<file path="src/rtl/playseq_gravador_sequencia.sv">
// Custom-sequence recorder for PlaySeq slot 3: one-hot presses go into a 16x4 RAM,
// read back through a registered port with the same latency as the game ROMs.
module playseq_gravador_sequencia #(
  parameter int TIMEOUT_M = 5000,
  parameter int TIMEOUT_N = 13
) (
  input  logic       clock,
  input  logic       reset,
  input  logic       iniciar,
  input  logic       finalizar,
  input  logic [3:0] botoes,
  input  logic [3:0] rd_endereco,
  output logic [3:0] rd_dado,
  output logic       pronto,
  output logic       gravando,
  output logic [3:0] tamanho,
  output logic       erro_timeout,
  output logic [3:0] leds,
  output logic [3:0] db_estado
);

  typedef enum logic [2:0] {
    INICIAL  = 3'd0,
    ESPERA   = 3'd1,
    REGISTRA = 3'd2,
    GRAVA    = 3'd3,
    PROXIMO  = 3'd4,
    CONCLUI  = 3'd5,
    TIMEOUT  = 3'd6
  } estado_t;

  localparam logic [TIMEOUT_N-1:0] TMO_LAST = TIMEOUT_N'(TIMEOUT_M - 1);

  estado_t              estado_q;
  logic [3:0]           addr_q, press_q, tam_q, rd_q;
  logic [TIMEOUT_N-1:0] tmo_q;
  logic                 btn_q, pronto_q, erro_q;
  logic [3:0]           mem [16];

  logic btn_any, btn_rise, one_hot, we;
  assign btn_any  = |botoes;
  assign btn_rise = btn_any & ~btn_q;
  assign one_hot  = btn_any && ((botoes & (botoes - 4'd1)) == 4'd0);
  assign we       = (estado_q == GRAVA);

  // Edge detector runs in every state, so a button held through the write
  // sequence gives no fresh edge when ESPERA is re-entered.
  always_ff @(posedge clock or negedge reset) begin
    if (!reset) begin
      estado_q <= INICIAL;
      addr_q   <= '0;
      press_q  <= '0;
      tam_q    <= '0;
      tmo_q    <= '0;
      btn_q    <= 1'b0;
      pronto_q <= 1'b0;
      erro_q   <= 1'b0;
    end else begin
      btn_q <= btn_any;
      case (estado_q)
        INICIAL, TIMEOUT: begin
          if (iniciar) begin
            estado_q <= ESPERA;
            addr_q   <= '0;
            tmo_q    <= '0;
            tam_q    <= '0;
            pronto_q <= 1'b0;
            erro_q   <= 1'b0;
          end
        end
        ESPERA: begin
          tmo_q <= tmo_q + 1'b1;
          if (finalizar) begin
            if (addr_q != 4'd0) begin
              tam_q    <= addr_q - 4'd1;
              estado_q <= CONCLUI;
            end else begin
              pronto_q <= 1'b0;
              estado_q <= INICIAL;
            end
          end else if (tmo_q == TMO_LAST) begin
            erro_q   <= 1'b1;
            pronto_q <= 1'b0;
            estado_q <= TIMEOUT;
          end else if (btn_rise && one_hot) begin
            press_q  <= botoes;
            estado_q <= REGISTRA;
          end
        end
        REGISTRA: estado_q <= GRAVA;
        GRAVA: begin
          if (addr_q == 4'd15) begin
            tam_q    <= 4'd15;
            estado_q <= CONCLUI;
          end else begin
            estado_q <= PROXIMO;
          end
        end
        PROXIMO: begin
          addr_q   <= addr_q + 4'd1;
          tmo_q    <= '0;
          estado_q <= ESPERA;
        end
        CONCLUI: begin
          pronto_q <= 1'b1;
          estado_q <= INICIAL;
        end
        default: estado_q <= INICIAL;
      endcase
    end
  end

  // RAM contents survive reset; pronto=0 is what marks them invalid.
  always_ff @(posedge clock) begin
    if (we) mem[addr_q] <= press_q;
  end

  always_ff @(posedge clock or negedge reset) begin
    if (!reset) rd_q <= '0;
    else        rd_q <= mem[rd_endereco];
  end

  assign rd_dado      = rd_q;
  assign pronto       = pronto_q;
  assign erro_timeout = erro_q;
  assign tamanho      = tam_q;
  assign gravando     = (estado_q == ESPERA) || (estado_q == REGISTRA) ||
                        (estado_q == GRAVA)  || (estado_q == PROXIMO);
  assign leds         = ((estado_q == REGISTRA) || (estado_q == GRAVA)) ? press_q : 4'd0;
  assign db_estado    = {1'b0, estado_q};

endmodule

</file>
<file path="config.mk">
export PLATFORM = asap7
export DESIGN_NAME = playseq_gravador_sequencia
export DESIGN_NICKNAME = d
export VERILOG_FILES = /design/src/rtl/playseq_gravador_sequencia.sv
export SDC_FILE = /design/constraint.sdc
export NUM_CORES = 1
export LEC_CHECK = 0
export BUFFER_PORTS_ARGS = -buffer_cell BUFx2_ASAP7_75t_R
export CAP_MARGIN = 5
export CORE_MARGIN = 0.75
export CORE_UTILIZATION = 30
export CORNER = TC
export DETAILED_ROUTE_END_ITERATION = 16
export MAX_ROUTING_LAYER = M5
export SETUP_SLACK_MARGIN = 40.0
export SLEW_MARGIN = 10
export SYNTH_ARGS = -nofsm -noshare
export SYNTH_HDL_FRONTEND = slang
export SYNTH_SLANG_ARGS = --single-unit
</file>
<file path="constraint.sdc">
# times in ps, capacitances in fF
create_clock -name clock -period 380 [get_ports clock]
set_input_delay 38 -clock clock [delete_from_list [all_inputs] [get_ports clock]]
set_output_delay 38 -clock clock [all_outputs]
set_load 3 [all_outputs]
</file>
==> Yosys cells after proc, flatten, opt, wreduce, memory -nomap -nowiden <==
Memory sizes are Yosys's and may differ from the RTL's. A register that Yosys moved wholly into a read port is not among the register bits.
Index checks and enable logic that the tools add are counted.
{ "word_totals": {"wordCells": 85, "ram_bits": 64, "memories": 1, "inputBits": 12, "reg_bits": 31, "out_inout_bits": 19} }
{ "op_classes": {"reduce_logical": 24, "muxes": 26, "eq_ne": 17, "add_sub_neg": 4, "n_bitwise": 5} }
{ "memory_table": {"columns": ["name", "words", "word_bits", "read_ports", "rd_clocked_by_memory_dff", "wr", "line", "text"], "rows": [
  ["mem", 16, 4, 1, 1, 1, "38", "logic [3:0] mem [16];"]
]} }
{ "op_table": {"columns": ["operator", "n"], "rows": [
  ["$pmux 13 s3", 1],
  ["$mux 4", 5],
  ["$mux 3", 5],
  ["$pmux 3 s5", 1],
  ["$add 13x1->13 const B", 1],
  ["$eq 13x13->1 const B", 1],
  ["$mux 13", 1],
  ["$pmux 4 s3", 1],
  ["$reduce_and 4->1", 3],
  ["$ne 2x2->1 const B", 5],
  ["$eq 3x3->1 const B", 3],
  ["$mux 1", 9],
  ["$reduce_bool 3->1", 3],
  ["$pmux 4 s2", 1],
  ["$sub 4x1->4 const B", 2],
  ["$eq 3x2->1 const B", 2],
  ["$ne 3x3->1 const B", 2],
  ["$reduce_and 2->1", 3],
  ["$reduce_and 5->1", 1],
  ["$add 4x1->4 const B", 1],
  ["$and 4x4->4", 1],
  ["$eq 4x4->1 const B", 1],
  ["$logic_not 4->1", 1],
  ["$logic_or 1x1->1", 4],
  ["other kinds (14)", 18]
]} }

==> Logic depth before layout (Yosys ltp) <==
Gate-level depths: netlist (run 1).
{ "logic_depth": {"word_depth": 9, "depth_mapped": 8, "depth_no_buf": 5} }

==> Worst setup path before layout (run 1) <==
No wires, ideal clock.
{ "synth_path": {"path_type": "reg-to-reg", "start": "register estado_q[0]", "end": "register tam_q[1], in the netlist tamanho[1]", "arrival_ps": 255.4, "slack_ps": 100.4, "synth_period_minus_slack_ps": 279.6, "t_required_ps": 355.8, "path_stages_with_launch": 7, "setup_time_ps": 24.2, "n_path_buf": 1, "path_cell_list": "DFFASRHQNx1 -> INVx1 -> BUFx3 -> OA21x2 -> OA221x2 -> OA211x2 -> AOI21x1"} }
{ "synth_between": {"elab_chain_cells": 4, "word_cells_on_any_way": 12, "cone_classes": "eq/ne (7); mux (1); reduce/logical (4)"} }
{ "synth_rtl": {"columns": ["item", "line", "text"], "rows": [
  ["from (decl)", "34", "estado_t estado_q;"],
  ["from (signal assigned)", "50", "estado_q <= INICIAL;"],
  ["from (signal assigned)", "63", "estado_q <= ESPERA;"],
  ["from (signal assigned)", "76", "estado_q <= CONCLUI;"],
  ["$eq 3x3->1 or $logic_not 3->1 (tied branches)", "60", "case (estado_q)"],
  ["$reduce_or 2->1", "60", null],
  ["$ne 2x2->1 (no source line) or $reduce_bool 3->1 (tied branches)", null, null],
  ["$reduce_and 5->1 (no source line)", null, null],
  ["to (signal assigned)", "75", "tam_q <= addr_q - 4'd1;"],
  ["to (decl)", "35", "logic [3:0] addr_q, press_q, tam_q, rd_q;"]
]} }
Several ways; a longest one is shown, not always the timed one.
A chain may end at the register's enable or synchronous reset.

==> Worst setup path after layout (run 1) <==
{ "layout_path": {"start": "register estado_q[2]", "end": "register tmo_q[8]"} }
{ "layout_between": {"elab_chain_cells": 4, "word_cells_on_any_way": 9, "cone_classes": "eq/ne (4); mux (1); reduce/logical (4)"} }
{ "layout_rtl": {"columns": ["item", "line", "text"], "rows": [
  ["$eq 3x3->1 or $logic_not 3->1 (tied branches)", "60", null],
  ["$reduce_or 2->1", "60", null],
  ["$ne 2x2->1 (no source line) or $reduce_bool 3->1 (tied branches)", null, null],
  ["$reduce_and 2->1 (no source line)", null, null],
  ["to (signal assigned)", "72", "tmo_q <= tmo_q + 1'b1;"],
  ["to (decl)", "36", "logic [TIMEOUT_N-1:0] tmo_q;"]
]} }
Several ways; a longest one is shown, not always the timed one.

==> results of run 1 <==
-- timing repair --
action	CTS	global route
endpoints found under the setup margin	2	3
gates resized for setup	1	0
hold buffers	2	1
endpoints found under the hold margin	5	1
setup buffers	0	1
-- per-stage QoR --
stage / util, % / hold slack (ps) / instance area [um^2] / setup slack (ps) / std cells
after floorplan: - / 16.84 / 79.91 / 100.4 / 648
after global placement: 32.29 / 51.51 / 83.05 / 39.54 / 764
after global routing: 33.25 / 1.778 / 85.51 / 56.33 / 784
final: 33.25 / 5.062 / 85.51 / 65.68 / 784
after CTS: 33.16 / 1.476 / 85.29 / 40.21 / 782
after detailed placement: 32.29 / 51.80 / 83.05 / 33.79 / 764
-- how the worst max path moves through the flow --
stage	to	startpoint	cells after the start	slack, ps
4_1_cts	tmo_q[8]$_DFFE_PN0P_	estado_q[2]$_DFFE_PN0P_	5	40
3_5_place_dp	tmo_q[8]$_DFFE_PN0P_	estado_q[2]$_DFFE_PN0P_	5	34
3_3_place_gp	tmo_q[8]$_DFFE_PN0P_	estado_q[2]$_DFFE_PN0P_	5	40
5_1_grt	tmo_q[8]$_DFFE_PN0P_	estado_q[1]$_DFFE_PN0P_	5	56
6_report	tmo_q[8]$_DFFE_PN0P_	estado_q[2]$_DFFE_PN0P_	6	66
2_1_floorplan	tamanho[1]$_DFFE_PN0P_	estado_q[0]$_DFFE_PN0P_	6	100
-- logic make-up after synthesis --
group	Yosys count	synth area share [%]
DFF	99	40.71
xor gates and xnor gates	6	1.246
and+or+nand+nor	220	25.56
AOI/OAI and AO/OA	176	23.94
other	2	0.1115
buffers and inverters	111	8.422
-- metal layers --
layer  track usage (%)  vias up
M3               12.63      187
M2               15.12     2890
M5               1.244        0
M7                   -        -
M1                   -     2116
M6                   -        0
M4               1.725       30
-- worst min-delay path, stage by stage --
cell	delay [ps]
BUFx2	20
AND3x1	16
AO21x1	17
-- sequential cells by signal, indices dropped and copies added (netlist names) --
| register | cells |
|---|---|
| mem | 64 |
| tmo_q | 13 |
| addr_q | 4 |
| press_q | 4 |
| rd_dado | 4 |
| tamanho | 4 |
| estado_q | 3 |
| btn_q | 1 |
| erro_timeout | 1 |
| pronto | 1 |
-- layout by cell type, fill, tap and decap left out, types with 2 or more instances in the layout --
cell / n
AND2x2: 23
AND3x1: 30
AND4x1: 8
AO21x1: 37
AO32x1: 3
AOI21x1: 26
BUFx2: 34
BUFx3: 13
BUFx4: 9
BUFx6f: 2
DFFASRHQNx1: 35
DFFHQNx1: 64
INVx1: 64
INVx2: 2
INVx3: 2
NAND2x1: 82
NAND3x1: 2
NOR2x1: 16
NOR3x1: 3
OA211x2: 32
OA21x2: 59
OAI21x1: 15
OR2x2: 15
OR3x1: 28
OR3x2: 2
OR4x1: 4
OR5x1: 5
TIEHIx1: 35
XNOR2x2: 4
-- layout make-up --
cell class / count / area, um^2
Clock inverter: 4 / 0.5832
Sequential cell: 99 / 31.93
Tap cell: 118 / 3.441
Clock buffer: 12 / 1.502
Fill cell: 1251 / 171.7
Multi-Input combinational cell: 402 / 39.80
Tie cell: 36 / 1.575
Timing Repair Buffer: 47 / 3.762
Inverter: 66 / 2.916
-- power breakdown --
| part | switching, uW | internal [uW] | leakage (uW) | total [uW] |
|---|---|---|---|---|
| Clock | 109 | 80.2 | 0.00238 | 189 |
| Sequential | 47.2 | 367 | 0.0194 | 414 |
| Combinational | 264 | 202 | 0.0498 | 465 |
| Total | 419 | 648 | 0.0716 | 1070 |
==> impl_metrics.csv, run 1 <==
group,metric,value,unit
floorplanning,start_util,30.49,%
clock_tree,cts_made_buffers,9,
routing,dr_total_vias,5223,
clock_tree,numClockSinks,99,
placement,dp_hpwl,1131,um
routing,vias_per_cell,6.662,
cells_and_area,syn_to_final_growth,9.035,%
logic_synthesis,synth_cell_types,37,
timing,period_needed,314.3,ps
floorplanning,die_h,17.67,um
floorplanning,die_w,17.67,um
grt,grt.overflow.total,0,
routing,antenna_left,0,
logic_synthesis,synth_area_leaders,"DFFHQNx1 24%, DFFASRHQNx1 17%, NAND2x1 9.1%",
cells_and_area,layout-drive-gt1-share,30.78,%
pwr,vdd_drop_max,0.002855,V
placement,gp_congestion,0.5863,
logic_synthesis,synth_warnings,1,
critical_path,cp.arrival,363,ps
floorplanning,fp.dieArea,312.2,um^2
critical_path,slowest_stage,"DFFASRHQNx1",
critical_path,worstSetupStartpointType,"flop",
critical_path,reg2reg_setup_slack,66,ps
critical_path,max_stage_delay,65,ps
floorplanning,rows,59,
logic_synthesis,yosys.area.top_type,"DFFHQNx1",
logic_synthesis,synth_area,78.43,um^2
routing,drt_iter0_drc,111,
cells_and_area,n_antenna_cell,0,
floorplanning,io-pin-count,31,
timing,fin_skew,6.043,ps
clock_tree,htree_levels,3,
logic_synthesis,yosysMostFrequentCell,"NAND2x1",
clock_tree,clockBufferDepth,2,
placement,io_buffer_count,29,
routing,dr_wl_m4,92,um
critical_path,path_buf_inv,1,
pwr,total_power,1068,uW
logic_synthesis,synth_common_cells,"82 x NAND2x1, 65 x INVx1, 64 x DFFHQNx1",
min_path,hold_path.startpoint,"botoes[0]",
routing,drc_errors,0,
grt,track_usage,8.211,%
grt,grt_pass1_vias,4759,
cells_and_area,final_nets,673,
critical_path,crit_required,429,ps
pwr,power.density,12490,nW/um^2
grt,grt_max_degree,41,
critical_path,r2r-start,"estado_q[2]$_DFFE_PN0P_",
routing,m3_length,764,um
logic_synthesis,syn_inst,614,
timing,hold_viol_final,0,
min_path,hold_path.class,"in -> reg",
timing,min_period_over_period,82.72,%
routing,firstDrtPassIters,3,
routing,finalWirelength,1539,um
timing,tightest_slew,175.2,ps
logic_synthesis,synth_ff_type,"DFFHQNx1",
logic_synthesis,synthArstFlopShare,35.35,%
clock_tree,cts_tree,"done",
critical_path,rr_worst_depth,6,
routing,wire_per_inst,1.963,um
run_status,status,"finished clean",
min_path,min_to,"press_q[0]$_DFFE_PN0P_",
critical_path,critPathKind,"reg -> reg",
timing,clock.fmax,3181,MHz
logic_synthesis,yosysTopAreaCellShare,23.80,%
floorplanning,core_area,257.2,um^2
clock_tree,clk_pin_slew,31,ps
timing,relSlewSlack,45.26,%
min_path,hold_path_depth,3,
logic_synthesis,ys_ff_latch,99,
routing,wl_m2,654,um
critical_path,crit_chain,"BUFx6f -> XOR2x1 -> OR3x2 -> AO21x1 -> OA211x2 -> AOI21x1",
critical_path,end_kind,"flop",
timing,setup_viol,0,
timing,slew_viol_final,0,
clock_tree,clock_latency,68,ps
critical_path,critPathMaxFanout,10,
clock_tree,root_buffer,"BUFx4",
timing,rsz0062_at_grt,"no",
logic_synthesis,syn_avg_cell_area,0.1277,um^2
run,cap_violations,0,
logic_synthesis,seq_area_frac_synth,40.71,%
pwr,power_leakage,0.07159,uW
routing,top_layer_used,"M5",
grt,grt_first_pass_wirelength,2449,um
critical_path,reg2reg_to,"tmo_q[8]$_DFFE_PN0P_",
critical_path,crit_family,"compound AO/OA/AOI/OAI gates",
timing,finalSetupTns,0,ps
Note: power is estimated with default switching activity, not from simulation.
==> inputs of run 2 (changes only) <==
Clock period 380 ps to 252 ps, I/O delays scaled along.
==> run 2 against run 1 <==
Compared with the run above:
- the run now ends with negative setup slack unresolved
- register-to-register slack worse by 100 ps
- largest cell class unchanged
- clock skew shrank 1.1 ps
- non-clock buffer count up 102
- sequential share of layout area shrank 5.3 points
- critical path depth increased by 1
- critical path type unchanged
- hold slack improved by 4.2 ps
- worst setup slack lost 100 ps
==> impl_metrics.csv, run 2 (synthesis gave the netlist of run 1 again) <==
group,metric,value,unit
critical_path,crit_required,302,ps
pwr,pwr-share-clk,15.2,%
pwr,p_switching,728.8,uW
critical_path,end_kind,"flop",
clock_tree,clockBufferDepth,2,
cells_and_area,syn_to_final_growth,26.92,%
critical_path,critPathMaxFanout,5,
cells_and_area,n_antenna_cell,0,
run_status,status,"finished with violations",
critical_path,crit_chain,"BUFx3 -> BUFx6f -> XOR2x1 -> OR3x2 -> AO21x2 -> OA211x2 -> AOI21x1",
timing,finalWorstSetupSlack,-34.11,ps
critical_path,path_buf_inv,2,
timing,min_period_over_period,113.5,%
timing,hold_viol_final,0,
grt,grt_max_degree,32,
floorplanning,io-pin-count,31,
pwr,pwr-share-comb,54.4,%
timing,slew_viol_final,0,
floorplanning,core_area,257.2,um^2
critical_path,setup.worst_path.start,"estado_q[2]$_DFFE_PN0P_",
routing,dr_total_vias,5737,
critical_path,max_stage_delay,70,ps
cells_and_area,multi_input_area,42.53,um^2
pwr,p_seq_share,30.4,%
timing,finalSetupTns,-1405,ps
critical_path,worstSetupStartpointType,"flop",
cells_and_area,largest_reg_flops,64,
cells_and_area,largestRegisters,"mem x64, tmo_q x13",
routing,wire_per_inst,1.856,um
placement,io_buffer_count,29,
floorplanning,die_w,17.67,um
clock_tree,cts_made_buffers,9,
critical_path,cp.arrival,337,ps
min_path,hold_path.startpoint,"rd_endereco[3]",
cells_and_area,fin_util,38.70,%
clock_tree,numClockSinks,99,
grt,grt.overflow.total,0,
timing,period_needed,286.1,ps
routing,m3_length,815,um
floorplanning,start_util,30.49,%
clock_tree,cts_tree,"done",
clock_tree,htree_levels,3,
min_path,hold_path_depth,4,
cells_and_area,final_area,99.54,um^2
cells_and_area,fill_cells,1260,
floorplanning,die_h,17.67,um
routing,vias_per_cell,6.475,
critical_path,critPathKind,"reg -> reg",
cells_and_area,final_cell_mix,"84 x BUFx3, 68 x NAND2x1, 64 x DFFHQNx1",
routing,finalWirelength,1644,um
grt,grt_pass1_vias,5146,
critical_path,rr_worst_depth,7,
timing,setup_viol,93,
critical_path,r2r-start,"estado_q[2]$_DFFE_PN0P_",
clock_tree,clock_latency,69,ps
timing,tightest_slew,148.6,ps
clock_tree,clk_pin_slew,30,ps
placement,dp_hpwl,1203,um
floorplanning,rows,59,
routing,antenna_left,0,
pwr,p_int,1233,uW
pwr,vdd_drop_max,0.005661,V
placement,place_area,90.16,um^2
routing,drt_iter0_drc,94,
run_status,violations,"negative setup slack",
cells_and_area,layout.area.seq,31.93,um^2
pwr,sw_frac_of_total,37.15,%
min_path,hold_path.class,"in -> reg",
timing,relSlewSlack,53.58,%
placement,gp_congestion,0.5807,
routing,dr_wl_m4,105,um
grt,track_usage,8.668,%
pwr,power.density,19710,nW/um^2
pwr,total_power,1962,uW
critical_path,crit_family,"compound AO/OA/AOI/OAI gates",
timing,clock.fmax,3495,MHz
critical_path,slowest_stage,"DFFASRHQNx1",
timing,rsz0062_at_grt,"yes",
cells_and_area,layout_commonest_cell,"BUFx3",
placement,placedCellCount,832,
run,cap_violations,0,
floorplanning,fp.dieArea,312.2,um^2
cells_and_area,layout-drive-gt1-share,43.88,%
grt,grt_first_pass_wirelength,2598,um
routing,drc_errors,0,
cells_and_area,instances_no_fill,886,
routing,firstDrtPassIters,3,
critical_path,crit_cells,7,
timing,fin_skew,4.954,ps
cells_and_area,final_nets,775,
clock_tree,root_buffer,"BUFx4",
cells_and_area,regMostFlops,"mem",
pwr,power_leakage,0.09738,uW
routing,wl_m2,703,um
## run 2: routing by layer
| metal | part of all wire, % | GRT usage, % |
|---|---|---|
| M5 | 1.2 | 1.231 |
| M4 | 6.4 | 1.789 |
| M2 | 43 | 16.24 |
| M7 | 0 | - |
| M6 | 0 | - |
| M3 | 50 | 13.19 |
## run 2: final cells by class
class	instances	share of cell area, %
inverter	66	3.003
clock inverter	4	0.8496
timing repair buffer	149	14.76
clock buffer	12	1.538
tie	36	1.582
sequential	99	32.08
multi-input combinational	402	42.73
tap	118	3.457
## run 2: worst min-delay path, stage by stage
cell	delay (ps)
BUFx2	13
BUFx2	21
INVx1	14
AO21x1	23
## run 2: stage by stage
stage                     worst slack, ps  hold slack, ps
after detailed placement           -12.99           51.34
after floorplan                    -21.81           4.037
after global routing               -38.15           6.152
after CTS                          -25.94           5.632
after global placement             -12.82           51.17
final                              -34.11           9.235
## run 2: path summary, 6_finish.rpt
path / slack (ps) / to
setup / recovery: -34 / tmo_q[8]$_DFFE_PN0P_
hold / removal: 9 / rd_dado[3]$_DFF_PN0_
setup reg to reg: -34 / tmo_q[8]$_DFFE_PN0P_
hold reg to reg: 50 / mem[5][3]$_DFFE_PP_
max in group asynchronous: 165 / tmo_q[1]$_DFFE_PN0P_
min in group asynchronous: 11 / press_q[2]$_DFFE_PN0P_
## run 2: power groups by stage
stage | Sequential (uW) | Combinational, uW | Clock (uW)
3_3_place_gp | 616 | 908 | 0
5_1_grt | 602 | 1110 | 317
4_1_cts | 598 | 1030 | 302
2_1_floorplan | 620 | 663 | 0
3_5_place_dp | 616 | 911 | 0
6_report | 597 | 1070 | 298
## run 2: what timing repair did
item	CTS	global route
endpoints found under the hold margin	44	0
setup endpoints to repair	102	105
gates resized for setup	65	22
setup buffers	16	10
hold buffers	9	0
pin swaps	25	16
gates cloned	3	0
==> inputs of run 3 (changes only) <==
Settings changed: CELL_PAD_IN_SITES_DETAIL_PLACEMENT set to 1, CELL_PAD_IN_SITES_GLOBAL_PLACEMENT set to 2, CORE_MARGIN 0.75 to 1, PLACE_DENSITY_LB_ADDON set to 0.1.
==> run 3 against run 2 <==
Compared with the run above:
- power up 0.93%
- worst setup slack gained 7.3 ps
- hold slack worse by 3.5 ps
- first-iteration DRC count grew 28%
- largest cell class unchanged
- the flow still finishes with violations (negative setup slack)
- critical path depth up 1
- cell area shrank 1.0%
- highest routed layer unchanged
==> impl_metrics.csv, run 3 (synthesis gave the netlist of run 1 again) <==
group,metric,value,unit
cells_and_area,layout_commonest_cell,"BUFx3",
min_path,hold_path.startpoint,"finalizar",
critical_path,cp.arrival,328,ps
run_status,violations,"negative setup slack",
clock_tree,htree_levels,3,
floorplanning,start_util,30.59,%
routing,finalWirelength,1967,um
grt,grt_first_pass_wirelength,3018,um
clock_tree,numClockSinks,99,
min_path,hold_path.class,"in -> reg",
timing,fin_skew,6.371,ps
grt,track_usage,9.615,%
clock_tree,clockBufferDepth,2,
timing,clock.fmax,3587,MHz
critical_path,critPathMaxFanout,4,
critical_path,reg2reg_setup_slack,-27,ps
run,cap_violations,0,
grt,grt.overflow.total,0,
min_path,hold_path_depth,4,
pwr,vdd_drop_max,0.005294,V
cells_and_area,syn_to_final_growth,25.66,%
grt,grt_pass1_vias,5660,
routing,drt_iter0_drc,120,
critical_path,critPathKind,"reg -> reg",
critical_path,end_kind,"flop",
clock_tree,clk_pin_slew,32,ps
timing,tightest_slew,184.0,ps
timing,slew_viol_final,0,
cells_and_area,largestRegisters,"mem x64, tmo_q x13",
placement,placedCellCount,832,
clock_tree,cts_made_buffers,9,
critical_path,setup.worst_path.start,"estado_q[2]$_DFFE_PN0P_",
placement,dp_slack,-23.79,ps
timing,period_needed,278.8,ps
floorplanning,fp.dieArea,330.1,um^2
routing,vias_per_cell,6.653,
critical_path,r2r-start,"estado_q[2]$_DFFE_PN0P_",
timing,hold_viol_final,0,
cells_and_area,final_nets,770,
placement,dp_hpwl,1474,um
cells_and_area,largest_reg_flops,64,
critical_path,crit_required,301,ps
grt,grt_max_degree,36,
timing,finalSetupTns,-828.3,ps
cells_and_area,instances_no_fill,881,
clock_tree,clock_latency,69,ps
pwr,total_power,1980,uW
timing,setup_viol,67,
cells_and_area,fill_cells,1518,
run_status,status,"finished with violations",
cells_and_area,n_antenna_cell,0,
floorplanning,die_h,18.17,um
routing,wire_per_inst,2.233,um
pwr,power.density,20090,nW/um^2
routing,dr_total_vias,5861,
placement,io_buffer_count,29,
floorplanning,io-pin-count,31,
timing,rsz0062_at_grt,"yes",
pwr,power_leakage,0.09563,uW
cells_and_area,layout-drive-gt1-share,43.38,%
clock_tree,cts_tree,"done",
timing,finalWorstSetupSlack,-26.78,ps
floorplanning,core_area,256.3,um^2
critical_path,rr_worst_depth,8,
cells_and_area,final_cell_mix,"77 x BUFx3, 72 x NAND2x1, 64 x DFFHQNx1",
clock_tree,root_buffer,"BUFx4",
routing,firstDrtPassIters,3,
critical_path,worstSetupStartpointType,"flop",
timing,min_period_over_period,110.6,%
cells_and_area,regMostFlops,"mem",
placement,gp_congestion,0.5904,
floorplanning,die_w,18.17,um
floorplanning,rows,59,
routing,antenna_left,0,
timing,relSlewSlack,42.51,%
routing,drc_errors,0,
-- run 3: cell types whose count changed in the layout (fill, tap and decap cells not counted), sizes merged --
cell	before	now
BUF	161	158
CKINVDC	2	0
-- run 3: worst max-delay path, cell delays in order, from the launching register on --
cell and delay [ps]:
DFFASRHQNx1 65, BUFx3 27, BUFx6f 20, XOR2x1 24
OR3x2 38, AO21x2 31, BUFx3 25, OA21x2 19
OAI21x1 11
-- run 3: through the flow --
step,area (um^2),utilization (%),hold WS (ps)
floorplan,80.77,-,4.037
global placement,90.10,35.15,50.95
detailed placement,90.10,35.15,51.64
CTS,96.55,37.66,1.960
global route,98.55,38.44,2.527
finish,98.55,38.44,5.699
-- run 3: power by group --
part / total (uW) / switching (uW) / internal, uW
sequential: 602 / 49.7 / 553
clock: 289 / 160 / 129
combinational: 1090 / 527 / 561
-- run 3: layer usage --
metal	vias to the layer above	GRT usage, %	routed length [um]
M7	-	-	0
M6	0	-	0
M5	0	1.347	24
M4	21	1.578	88
M3	153	14.96	961
M2	3377	18.02	893
M1	2310	-	-
-- run 3: cell type report --
class | count | area [um^2] | area share [%]
Sequential cell | 99 | 31.93 | 32.40
Multi-Input combinational cell | 402 | 42.27 | 42.89
Timing Repair Buffer | 144 | 14.45 | 14.66
Inverter | 66 | 2.974 | 3.018
Tie cell | 36 | 1.575 | 1.598
Clock buffer | 14 | 1.720 | 1.746
Clock inverter | 2 | 0.1895 | 0.1923
Tap cell | 118 | 3.441 | 3.492
-- run 3: worst paths after layout --
path | end
max | tmo_q[12]$_DFFE_PN0P_
min | pronto$_DFFE_PN0P_
max reg2reg | tmo_q[12]$_DFFE_PN0P_
min reg2reg | mem[5][3]$_DFFE_PP_
max in group asynchronous | tamanho[3]$_DFFE_PN0P_
min in group asynchronous | rd_dado[0]$_DFF_PN0_
-- run 3: timing repair --
action                     in CTS  in global routing
cloned                          1                  0
setup buffers                  15                  9
gates resized for setup        63                 26
setup endpoints to repair     102                104
pin swaps                      43                 22
hold buffers                    7                  1
hold endpoints to repair       44                  4
